### config.mk
export PLATFORM = asap7
export DESIGN_NAME = divisor_secuencial
export DESIGN_NICKNAME = d
export VERILOG_FILES = /design/src/rtl/divisor_pkg.sv /design/src/rtl/caminodatos_div.sv /design/src/rtl/divisor_secuencial.sv
export SDC_FILE = /design/constraint.sdc
export NUM_CORES = 1
export LEC_CHECK = 0
export BUFFER_PORTS_ARGS = -buffer_cell BUFx3_ASAP7_75t_R
export CORE_MARGIN = 0.75
export CORE_UTILIZATION = 54
export CORNER = BC
export CTS_BUF_LIST = BUFx4_ASAP7_75t_R BUFx8_ASAP7_75t_R
export DETAILED_ROUTE_END_ITERATION = 8
export PLACE_DENSITY = 0.79
export SLEW_MARGIN = 20
export SYNTH_ARGS = -nofsm -noshare
export SYNTH_HDL_FRONTEND = slang
export SYNTH_HIERARCHICAL = 1
export SYNTH_MINIMUM_KEEP_SIZE = 0
export SYNTH_SLANG_ARGS = --single-unit
### constraint.sdc
# times in ps, capacitances in fF
create_clock -name clk -period 255 [get_ports clk]
set_clock_uncertainty 20 [all_clocks]
set_input_delay 12.75 -clock clk [delete_from_list [all_inputs] [get_ports clk]]
set_output_delay 12.75 -clock clk [all_outputs]
set_load 1 [all_outputs]
### src/rtl/divisor_pkg.sv
// Shared types and constants for the sequential restoring divider.
package divisor_pkg;

  typedef enum logic [1:0] {
    REPOSO = 2'd0,
    ITERA  = 2'd1,
    AJUSTE = 2'd2
  } estado_t;

  localparam int   N_DEF        = 3;
  // Replicated to N bits for the divide-by-zero quotient (all ones).
  localparam logic COC_DIV0_BIT = 1'b1;

endpackage

### src/rtl/caminodatos_div.sv
// A/Q/M register datapath of the restoring divider: load, shift-left-and-subtract,
// and restore selection driven by strobes from the controlling FSM.
module caminodatos_div
  import divisor_pkg::*;
#(
  parameter int N = N_DEF
) (
  input  logic         clk,
  input  logic         reset,
  input  logic         carga,
  input  logic         desplaza,
  input  logic         restaura,
  input  logic [N-1:0] dvd_mag,
  input  logic [N-1:0] dvs_mag,
  output logic [N:0]   a,
  output logic [N-1:0] q,
  output logic         t_neg
);

  logic [N-1:0] m;
  logic [N:0]   a_sh;
  logic [N:0]   t;
  logic [N-1:0] q_sh;

  // Trial subtraction on the shifted partial remainder; sign bit picks restore.
  always_comb begin
    a_sh = {a[N-1:0], q[N-1]};
    q_sh = {q[N-2:0], 1'b0};
    t    = a_sh - {1'b0, m};
  end

  assign t_neg = t[N];

  always_ff @(posedge clk) begin
    if (reset) begin
      a <= '0;
      q <= '0;
      m <= '0;
    end else if (carga) begin
      a <= '0;
      q <= dvd_mag;
      m <= dvs_mag;
    end else if (desplaza) begin
      if (restaura) begin
        a <= a_sh;
        q <= q_sh;
      end else begin
        a <= t;
        q <= {q[N-2:0], 1'b1};
      end
    end
  end

endmodule

### src/rtl/divisor_secuencial.sv
// Sequential N-bit restoring divider with start/listo handshake.
// Macro DIVISOR_CON_SIGNO_EN selects two's-complement signed operation; unsigned otherwise.
module divisor_secuencial
  import divisor_pkg::*;
#(
  parameter int N = N_DEF
) (
  input  logic         clk,
  input  logic         reset,
  input  logic         start,
  input  logic [N-1:0] dividendo,
  input  logic [N-1:0] divisor,
  output logic [N-1:0] cociente,
  output logic [N-1:0] resto,
  output logic         listo,
  output logic         ocupado,
  output logic         div_cero
);

  localparam int CW = $clog2(N + 1);

  estado_t       estado, estado_sig;
  logic [CW-1:0] cnt;
  logic          sgn_dvd, sgn_dvs, es_cero;
  logic          sgn_dvd_in, sgn_dvs_in;
  logic          acepta, carga, desplaza, restaura, t_neg;
  logic [N-1:0]  dvd_mag, dvs_mag, q;
  logic [N:0]    a;

  function automatic logic [N-1:0] negar(input logic [N-1:0] v);
    return (~v) + N'(1);
  endfunction

`ifdef DIVISOR_CON_SIGNO_EN
  // Magnitudes are N-bit unsigned, so |-2^(N-1)| still fits.
  assign sgn_dvd_in = dividendo[N-1];
  assign sgn_dvs_in = divisor[N-1];
  assign dvd_mag    = sgn_dvd_in ? negar(dividendo) : dividendo;
  assign dvs_mag    = sgn_dvs_in ? negar(divisor) : divisor;
`else
  assign sgn_dvd_in = 1'b0;
  assign sgn_dvs_in = 1'b0;
  assign dvd_mag    = dividendo;
  assign dvs_mag    = divisor;
`endif

  assign acepta = (estado == REPOSO) && start;

  always_ff @(posedge clk) begin
    if (reset) estado <= REPOSO;
    else       estado <= estado_sig;
  end

  always_comb begin
    estado_sig = estado;
    case (estado)
      REPOSO: if (start) estado_sig = (divisor == '0) ? AJUSTE : ITERA;
      ITERA:  if (cnt == CW'(1)) estado_sig = AJUSTE;
      AJUSTE: estado_sig = REPOSO;
      default: estado_sig = REPOSO;
    endcase
  end

  always_comb begin
    carga    = acepta;
    desplaza = (estado == ITERA);
    restaura = desplaza && t_neg;
    ocupado  = (estado != REPOSO);
  end

  caminodatos_div #(.N(N)) u_dp (
    .clk      (clk),
    .reset    (reset),
    .carga    (carga),
    .desplaza (desplaza),
    .restaura (restaura),
    .dvd_mag  (dvd_mag),
    .dvs_mag  (dvs_mag),
    .a        (a),
    .q        (q),
    .t_neg    (t_neg)
  );

  // Result registers hold until the next AJUSTE; sign correction gives truncating division.
  always_ff @(posedge clk) begin
    if (reset) begin
      cnt      <= '0;
      sgn_dvd  <= 1'b0;
      sgn_dvs  <= 1'b0;
      es_cero  <= 1'b0;
      cociente <= '0;
      resto    <= '0;
      listo    <= 1'b0;
      div_cero <= 1'b0;
    end else begin
      listo <= 1'b0;
      if (acepta) begin
        cnt      <= CW'(N);
        sgn_dvd  <= sgn_dvd_in;
        sgn_dvs  <= sgn_dvs_in;
        es_cero  <= (divisor == '0);
        div_cero <= 1'b0;
      end
      if (estado == ITERA) cnt <= cnt - CW'(1);
      if (estado == AJUSTE) begin
        listo <= 1'b1;
        if (es_cero) begin
          cociente <= {N{COC_DIV0_BIT}};
          resto    <= sgn_dvd ? negar(q) : q;
          div_cero <= 1'b1;
        end else begin
          cociente <= (sgn_dvd ^ sgn_dvs) ? negar(q) : q;
          resto    <= sgn_dvd ? negar(a[N-1:0]) : a[N-1:0];
        end
      end
    end
  end

endmodule

Word-level counts from Yosys, hierarchy flattened

Index checks and enable logic that the tools add are counted.

Register bits: 22
Logic and storage cells: 41

Add/sub/neg operators: 2
Equal/unequal tests: 5
Multiplexer cells: 16
Reduce and logical (&&, ||, !) cells: 8

Operator list:

| cell                                                  | count |
|---|---|
| two-way mux 3 bit                                     | 5 |
| two-way mux 2 bit                                     | 5 |
| two-way mux 1 bit                                     | 5 |
| equality test 2 x 1 -> 1 bit, second input constant   | 2 |
| case mux 2 bit (2 select lines)                       | 1 |
| nonzero test 2 bit                                    | 2 |
| subtractor 4 x 3 -> 4 bit                             | 1 |
| logical NOT 3 bit                                     | 1 |
| equality test 2 bit, second input constant            | 1 |
| logical AND 1 bit                                     | 2 |
| logical NOT 2 bit                                     | 1 |
| inequality test 2 x 1 -> 1 bit, second input constant | 1 |
| inequality test 2 bit, second input constant          | 1 |
| AND reduction 2 bit                                   | 1 |
| OR reduction 2 bit                                    | 1 |
| subtractor 2 x 1 -> 2 bit, second input constant      | 1 |

Depth between registers and ports, before layout

Gate-level depths: netlist of the first run.

Depth in word-level cells: 5
Mapped depth: 10

Hierarchy

Netlist of the first run, hierarchy kept.

Modules (own cells, without submodules):

| module             | times used | cells an instance | area each (um^2) | sequential area each (um^2) |
|---|---|---|---|---|
| divisor_secuencial | 1          | 77                | 9.944            | 3.791 |
| caminodatos_div    | 1          | 68                | 8.588            | 2.916 |

Least setup slack after synthesis of the first run

OpenSTA, ideal clock, no wires.

Path type: register to register
Start: register u_dp.m[0]
End: register u_dp.a[0]
Library setup time: 10.1 ps
Arrival time: 220.5 ps
Data required time: 224.9 ps
Setup slack: 4.5 ps
Cell stages (with the launch flop): 9
Buffers on the path: 1
Clock period less this slack: 250.5 ps
Path through: DFFHQNx1 -> OA31x2 -> OA31x2 -> XNOR2x2 -> AND3x1 -> BUFx2 -> OR3x1 -> AO21x1 -> OA211x2

Cells in the longest elaborated chain, start to end: 3

RTL lines:

| element                   | line                     | RTL |
|---|---|---|
| start: declaration        | caminodatos_div.sv:20    | `logic [N-1:0] m;` |
| start signal: assignment  | caminodatos_div.sv:42    | `m <= dvs_mag;` |
| subtractor 4 x 3 -> 4 bit | caminodatos_div.sv:29    | `t = a_sh - {1'b0, m};` |
| net t_neg                 | divisor_secuencial.sv:26 | `logic acepta, carga, desplaza, restaura, t_neg;` |
| logical AND 1 bit         | divisor_secuencial.sv:67 | `restaura = desplaza && t_neg;` |
| net restaura              | divisor_secuencial.sv:26 |  |
| two-way mux 3 bit         | caminodatos_div.sv:44    | `if (restaura) begin` |
| end signal: assignment    | caminodatos_div.sv:45    | `a <= a_sh;` |
| end signal: assignment    | caminodatos_div.sv:48    | `a <= t;` |
| end: declaration          | caminodatos_div.sv:15    | `output logic [N:0] a,` |

The timed path passes the listed nets, and every way through them passes these cells.
A chain may end at the register's enable or synchronous reset.

Worst setup path in the final report of the first run

Start: register u_dp.q[2]
End: register u_dp.q[0]

Cells in the longest elaborated chain, start to end: 5

RTL lines:

| element                   | line                     | RTL |
|---|---|---|
| start: declaration        | caminodatos_div.sv:16    | `output logic [N-1:0] q,` |
| start signal: assignment  | caminodatos_div.sv:41    | `q <= dvd_mag;` |
| start signal: assignment  | caminodatos_div.sv:46    | `q <= q_sh;` |
| start signal: assignment  | caminodatos_div.sv:49    | `q <= {q[N-2:0], 1'b1};` |
| subtractor 4 x 3 -> 4 bit | caminodatos_div.sv:29    |  |
| net t_neg                 | divisor_secuencial.sv:26 |  |
| logical AND 1 bit         | divisor_secuencial.sv:67 |  |
| net restaura              | divisor_secuencial.sv:26 |  |
| two-way mux 1 bit         | caminodatos_div.sv:44    |  |
| two-way mux 3 bit         | caminodatos_div.sv:43    | `end else if (desplaza) begin` |
| two-way mux 3 bit         | caminodatos_div.sv:39    | `end else if (carga) begin` |

The timed path passes the listed nets, and every way through them passes these cells. The select of a mux whose other input is x is not followed.

==> results of run 1 <==
metrics by stage:
stage / hold slack (ps) / util, % / cell area (um^2) / power [mW]
after floorplan: 3.46 / - / 17.6 / 0.253
after global placement: 11.1 / 65.2 / 20.0 / 0.268
after detailed placement: 11.0 / 65.2 / 20.0 / 0.269
after CTS: 3.07 / 72.4 / 22.2 / 0.350
after global routing: 5.03 / 72.4 / 22.2 / 0.361
final: 3.68 / 72.4 / 22.2 / 0.351
final timing paths:
path	endpoint	slack [ps]	depth (start not counted)
setup / recovery	u_dp/q[0]$_SDFFE_PP0P_	8	9
hold reg to reg	cociente[0]$_SDFFE_PP0P_	21	1
setup reg to reg	u_dp/q[0]$_SDFFE_PP0P_	8	9
hold / removal	es_cero$_SDFFE_PP0P_	4	6
cells in the final DEF (no fill, tap or decap), types with 4 or more instances in the layout:
| cell | count |
|---|---|
| NAND2x1 | 13 |
| INVx1 | 22 |
| AND4x1 | 4 |
| AND2x2 | 5 |
| OR3x1 | 7 |
| BUFx2 | 25 |
| DFFHQNx1 | 22 |
| OA211x2 | 14 |
| AO21x1 | 5 |
| OA21x2 | 5 |
| BUFx3 | 22 |
worst max-delay path, delay by kind of cell (launching register included):
| kind | cells | cell delay, ps |
|---|---|---|
| AO/OA/AOI/OAI | 4 | 86 |
| XOR/XNOR | 1 | 20 |
| buffers and inverters | 1 | 12 |
| flip-flops | 1 | 51 |
| AND/OR/NAND/NOR | 3 | 57 |
final cells by class:
type	instances	area share, %
clock buffer	3	1.38
clock inverter	1	0.329
inverter	26	5.59
multi-input combinational	82	41.6
sequential	22	28.9
tap	40	5.26
timing repair buffer	47	16.9
flip-flops by register name (all words and copies together) (netlist names), 2 cells and up:
name and count:
u_dp/q 3, cociente 3, u_dp/a 3, u_dp/m 3
resto 3, cnt 2, estado 2
repair_timing:
| action | in CTS | in global routing |
|---|---|---|
| hold buffers | 25 | 0 |
| endpoints found under the setup margin | 0 | 0 |
| setup buffers | 0 | 0 |
| hold endpoints to repair | 22 | 0 |
report_power, final:
group	leakage, nW	internal, mW	switching [mW]
combinational	9.84	0.0660	0.0514
sequential	3.58	0.147	0.0124
clock	0.277	0.0305	0.0432
per-layer routing:
layer  part of all wire (%)  wire length [um]  track usage, %
M2                       38               117            16.5
M4                      6.8                21            1.82
M6                        0                 0               0
M3                       53               165            18.1
M5                      1.9                 6            2.05
M7                        0                 0               0
==> metrics.cfg, run 1 <==
[run]
cap_violations=0

[floorplan]
row_count=20
dieHeight_um=7.21
start_util_pct=57.5
design.core.area_um2=30.6
fp.dieW_um=7.21
io_pins=18
die_area_um2=52.0

[worst_setup_path]
crit_top_cell=OA31x2
max_stage_delay_ps=51
path_cells=INVx4 -> OA31x2 -> OA31x2 -> XNOR2x2 -> AND3x1 -> NAND2x1 -> OA211x2 -> AO21x1 -> AND2x2
cpMaxStageDelayCell=DFFHQNx1
endpoint_kind=flip-flop
crit_type=reg -> reg
crit_start=u_dp/q[2]$_SDFFE_PP0P_
r2r_start=u_dp/q[2]$_SDFFE_PP0P_
required_ps=275
crit_fanout=6
worstPathArrival_ps=267
cp-start-kind=flip-flop

[place]
place_congestion=0.483
port_buffers=17
place_inst=192
dp_hpwl_um=218
pre_cts_ws_ps=10.9

[layout]
final_cell_count_no_fill=221
antenna_cells=0
area_growth_pct=26.0
fin_nets=192
multi_input_area_um2=9.23
regArea_um2=6.42
nFillCells=152
layout-drive-gt1-share_pct=49.2

[global_route]
grt_overflow=0
grt_usage_pct=8.00
first_global_vias=1307
grt_pass1_wl_um=529
grt_max_degree=14

[hold_path]
min_from=divisor[0]
min_path_type=in -> reg

[drt]
drcViolationCount=0
via_per_inst=5.97
drt-initial-drc-count=36
vias=1320
ant_nets=0
drt_wl_total_um=310
wire_per_inst_um=1.40
drt_pass1_iterations=2

[clock_network]
cts_max_level=1
numCtsBuffers=3
cts_root_buf=BUFx4
cts.sinks=22
clk-insertion-delay-late_ps=40
cts_tree=built
clk_path_buf_depth=2
clk_pin_slew_ps=19
ctsResizeCount=0

[synth]
synth_warnings=33
syn-num-nets=147
synth.avg_cell_area_um2=0.128
syn_inst=137
syn_area_um2=17.6

[sta]
fin_crit_sh_pct=96.8
fin_setup_tns_ps=0
layout_setup_ws_ps=8.27
setup_viol=0
timing.fmax_ghz=4.05
timing.slew.headroom_pct=81.8
grt_setup_unrepaired=false
final.min_clock_period_ps=247
slew_violations=0
max_slew.worst_pin.slew_ps=58.2
hold_violations=0

[power_and_ir_drop]
cellPowerDensity_nw_per_um2=15800
p_leak_nw=13.7
ir_drop_v=0.00770

[outcome]
status=completed

(Power assumes the default switching activity.)
==> run 2: changes to the inputs <==
--- a/config.mk
+++ b/config.mk
@@ -11,7 +11,9 @@
 export CORNER = BC
 export CTS_BUF_LIST = BUFx4_ASAP7_75t_R BUFx8_ASAP7_75t_R
 export DETAILED_ROUTE_END_ITERATION = 8
+export HOLD_SLACK_MARGIN = 6.0
 export PLACE_DENSITY = 0.79
+export SKIP_LAST_GASP = 1
 export SLEW_MARGIN = 20
 export SYNTH_ARGS = -nofsm -noshare
 export SYNTH_HDL_FRONTEND = slang
==> run 2 against run 1 <==
Effect of this change: final area is 0.66% higher; register-to-register slack hardly changed; final cell count is 0.90% higher; first-iteration DRC count is 8.3% lower; core utilization is 0.48 points higher; wire length is 3.5% higher; hold slack better by 2.8 ps; die area stayed put; sequential power hardly changed; largest cell class unchanged.
==> metrics.cfg, run 2 (synthesis gave the netlist of run 1 again) <==
[floorplan]
die_area_um2=52.0  ; unchanged
fp.dieW_um=7.21  ; unchanged
row_count=20  ; unchanged
dieHeight_um=7.21  ; unchanged
io_pins=18  ; unchanged
design.core.area_um2=30.6  ; unchanged
start_util_pct=57.5  ; unchanged

[worst_setup_path]
max_stage_delay_ps=51  ; about the same
worstPathArrival_ps=267  ; about the same
path_buf_inv=1  ; unchanged
crit_top_cell=OA31x2  ; unchanged
required_ps=275  ; about the same
critPathTopFamily=compound AO/OA/AOI/OAI gates  ; unchanged
cp-start-kind=flip-flop  ; unchanged
crit_type=reg -> reg  ; unchanged
endpoint_kind=flip-flop  ; unchanged
path_cells=INVx4 -> OA31x2 -> OA31x2 -> XNOR2x2 -> AND3x1 -> NAND2x1 -> OA211x2 -> AO21x1 -> AND2x2  ; unchanged
crit_fanout=6  ; unchanged
cpMaxStageDelayCell=DFFHQNx1  ; unchanged

[run]
cap_violations=0  ; unchanged

[global_route]
grt_pass1_wl_um=533  ; was 529 um
grt_max_degree=14  ; unchanged
grt_overflow=0  ; unchanged
first_global_vias=1321  ; was 1307
grt_usage_pct=8.07  ; was 8.00%

[sta]
fin_setup_tns_ps=0  ; unchanged
timing.fmax_ghz=4.05  ; about the same
timing.slew.headroom_pct=81.7  ; was 81.8%
max_slew.worst_pin.slew_ps=58.5  ; was 58.2 ps
fin_crit_sh_pct=96.9  ; was 96.8%
slew_violations=0  ; unchanged
final.min_clock_period_ps=247  ; about the same
hold_violations=0  ; unchanged
grt_setup_unrepaired=false  ; unchanged
setup_viol=0  ; unchanged

[clock_network]
ctsResizeCount=0  ; unchanged
clk_path_buf_depth=2  ; unchanged
cts.sinks=22  ; unchanged
clk-insertion-delay-late_ps=40  ; about the same
cts_tree=built  ; unchanged
cts_max_level=1  ; unchanged
clk_pin_slew_ps=19  ; about the same
cts_hold_buf=27  ; was 25
postCtsSetupRepairBufs=0  ; unchanged
numCtsBuffers=3  ; unchanged
cts_root_buf=BUFx4  ; unchanged

[layout]
antenna_cells=0  ; unchanged
final_cell_count_no_fill=223  ; was 221
multi_input_area_um2=9.23  ; unchanged
area_growth_pct=26.8  ; was 26.0%
final_cell_mix=BUFx2 (27), INVx1 (22), DFFHQNx1 (22), BUFx3 (22), OA211x2 (14)  ; was BUFx2 (25), INVx1 (22), DFFHQNx1 (22), BUFx3 (22), OA211x2 (14)
nFillCells=154  ; was 152
final_common_cell=BUFx2  ; unchanged
layout-drive-gt1-share_pct=49.7  ; was 49.2%
fin_nets=194  ; was 192
regArea_um2=6.42  ; unchanged

[drt]
vias=1345  ; was 1320
drt_pass1_iterations=2  ; unchanged
drcViolationCount=0  ; unchanged
via_per_inst=6.03  ; was 5.97
wire_per_inst_um=1.44  ; was 1.40 um
drt-initial-drc-count=33  ; was 36
drt_wl_total_um=321  ; was 310 um
ant_nets=0  ; unchanged

[power_and_ir_drop]
cellPowerDensity_nw_per_um2=15700  ; was 15800 nW/um^2
ir_drop_v=0.00773  ; was 0.00770 V
p_leak_nw=13.9  ; was 13.7 nW

[place]
dp_hpwl_um=218  ; unchanged
place_inst=192  ; unchanged
port_buffers=17  ; unchanged
place_congestion=0.483  ; unchanged

[hold_path]
min_path_type=in -> reg  ; unchanged

[outcome]
status=completed  ; unchanged

-- run 2: layer usage --
layer,share of wire (%),wire length [um],GRT usage [%],vias up
M1,-,-,-,550
M2,37,120,16.2,721
M3,54,174,18.6,60
M4,5.9,19,1.82,12
M5,2.2,7,2.13,2
M6,0,0,0,0
M7,0,0,0,-
-- run 2: final timing paths --
kind	start	end	slack (ps)	cells after the start
max	u_dp/q[2]$_SDFFE_PP0P_	u_dp/q[0]$_SDFFE_PP0P_	8	9
max reg2reg	u_dp/q[2]$_SDFFE_PP0P_	u_dp/q[0]$_SDFFE_PP0P_	8	9
min	start	cnt[1]$_SDFFE_PP0P_	7	5
min reg2reg	cociente[0]$_SDFFE_PP0P_	cociente[0]$_SDFFE_PP0P_	21	1
-- run 2: cell type report --
type | count | area share [%]
Multi-Input combinational cell | 82 | 41.3
Inverter | 26 | 5.55
Clock inverter | 1 | 0.327
Clock buffer | 3 | 1.37
Tap cell | 40 | 5.23
Timing Repair Buffer | 49 | 17.4
Sequential cell | 22 | 28.7
-- run 2: power by group --
group	internal [mW]	total, mW	switching, mW	leakage, nW
clock network	0.0305	0.0736	0.0431	0.277
registers	0.147	0.160	0.0124	3.58
logic	0.0662	0.118	0.0517	10.0
-- run 2: worst reg2reg max path, stage delays in order, from the launching register on --
cell      delay [ps]
DFFHQNx1          51
INVx4             12
OA31x2            22
OA31x2            19
XNOR2x2           21
AND3x1            34
NAND2x1            9
OA211x2           28
AO21x1            16
AND2x2            14
-- run 2: metrics by stage --
stage	instance area [um^2]	utilization [%]	hold slack (ps)	power [mW]	setup WS [ps]
floorplan	17.6	-	3.46	0.253	11.6
global placement	20.0	65.2	11.1	0.268	13.2
detailed placement	20.0	65.2	11.0	0.269	10.9
CTS	22.3	72.9	6.18	0.351	11.5
global route	22.3	72.9	7.19	0.361	4.22
finish	22.3	72.9	6.51	0.351	7.95
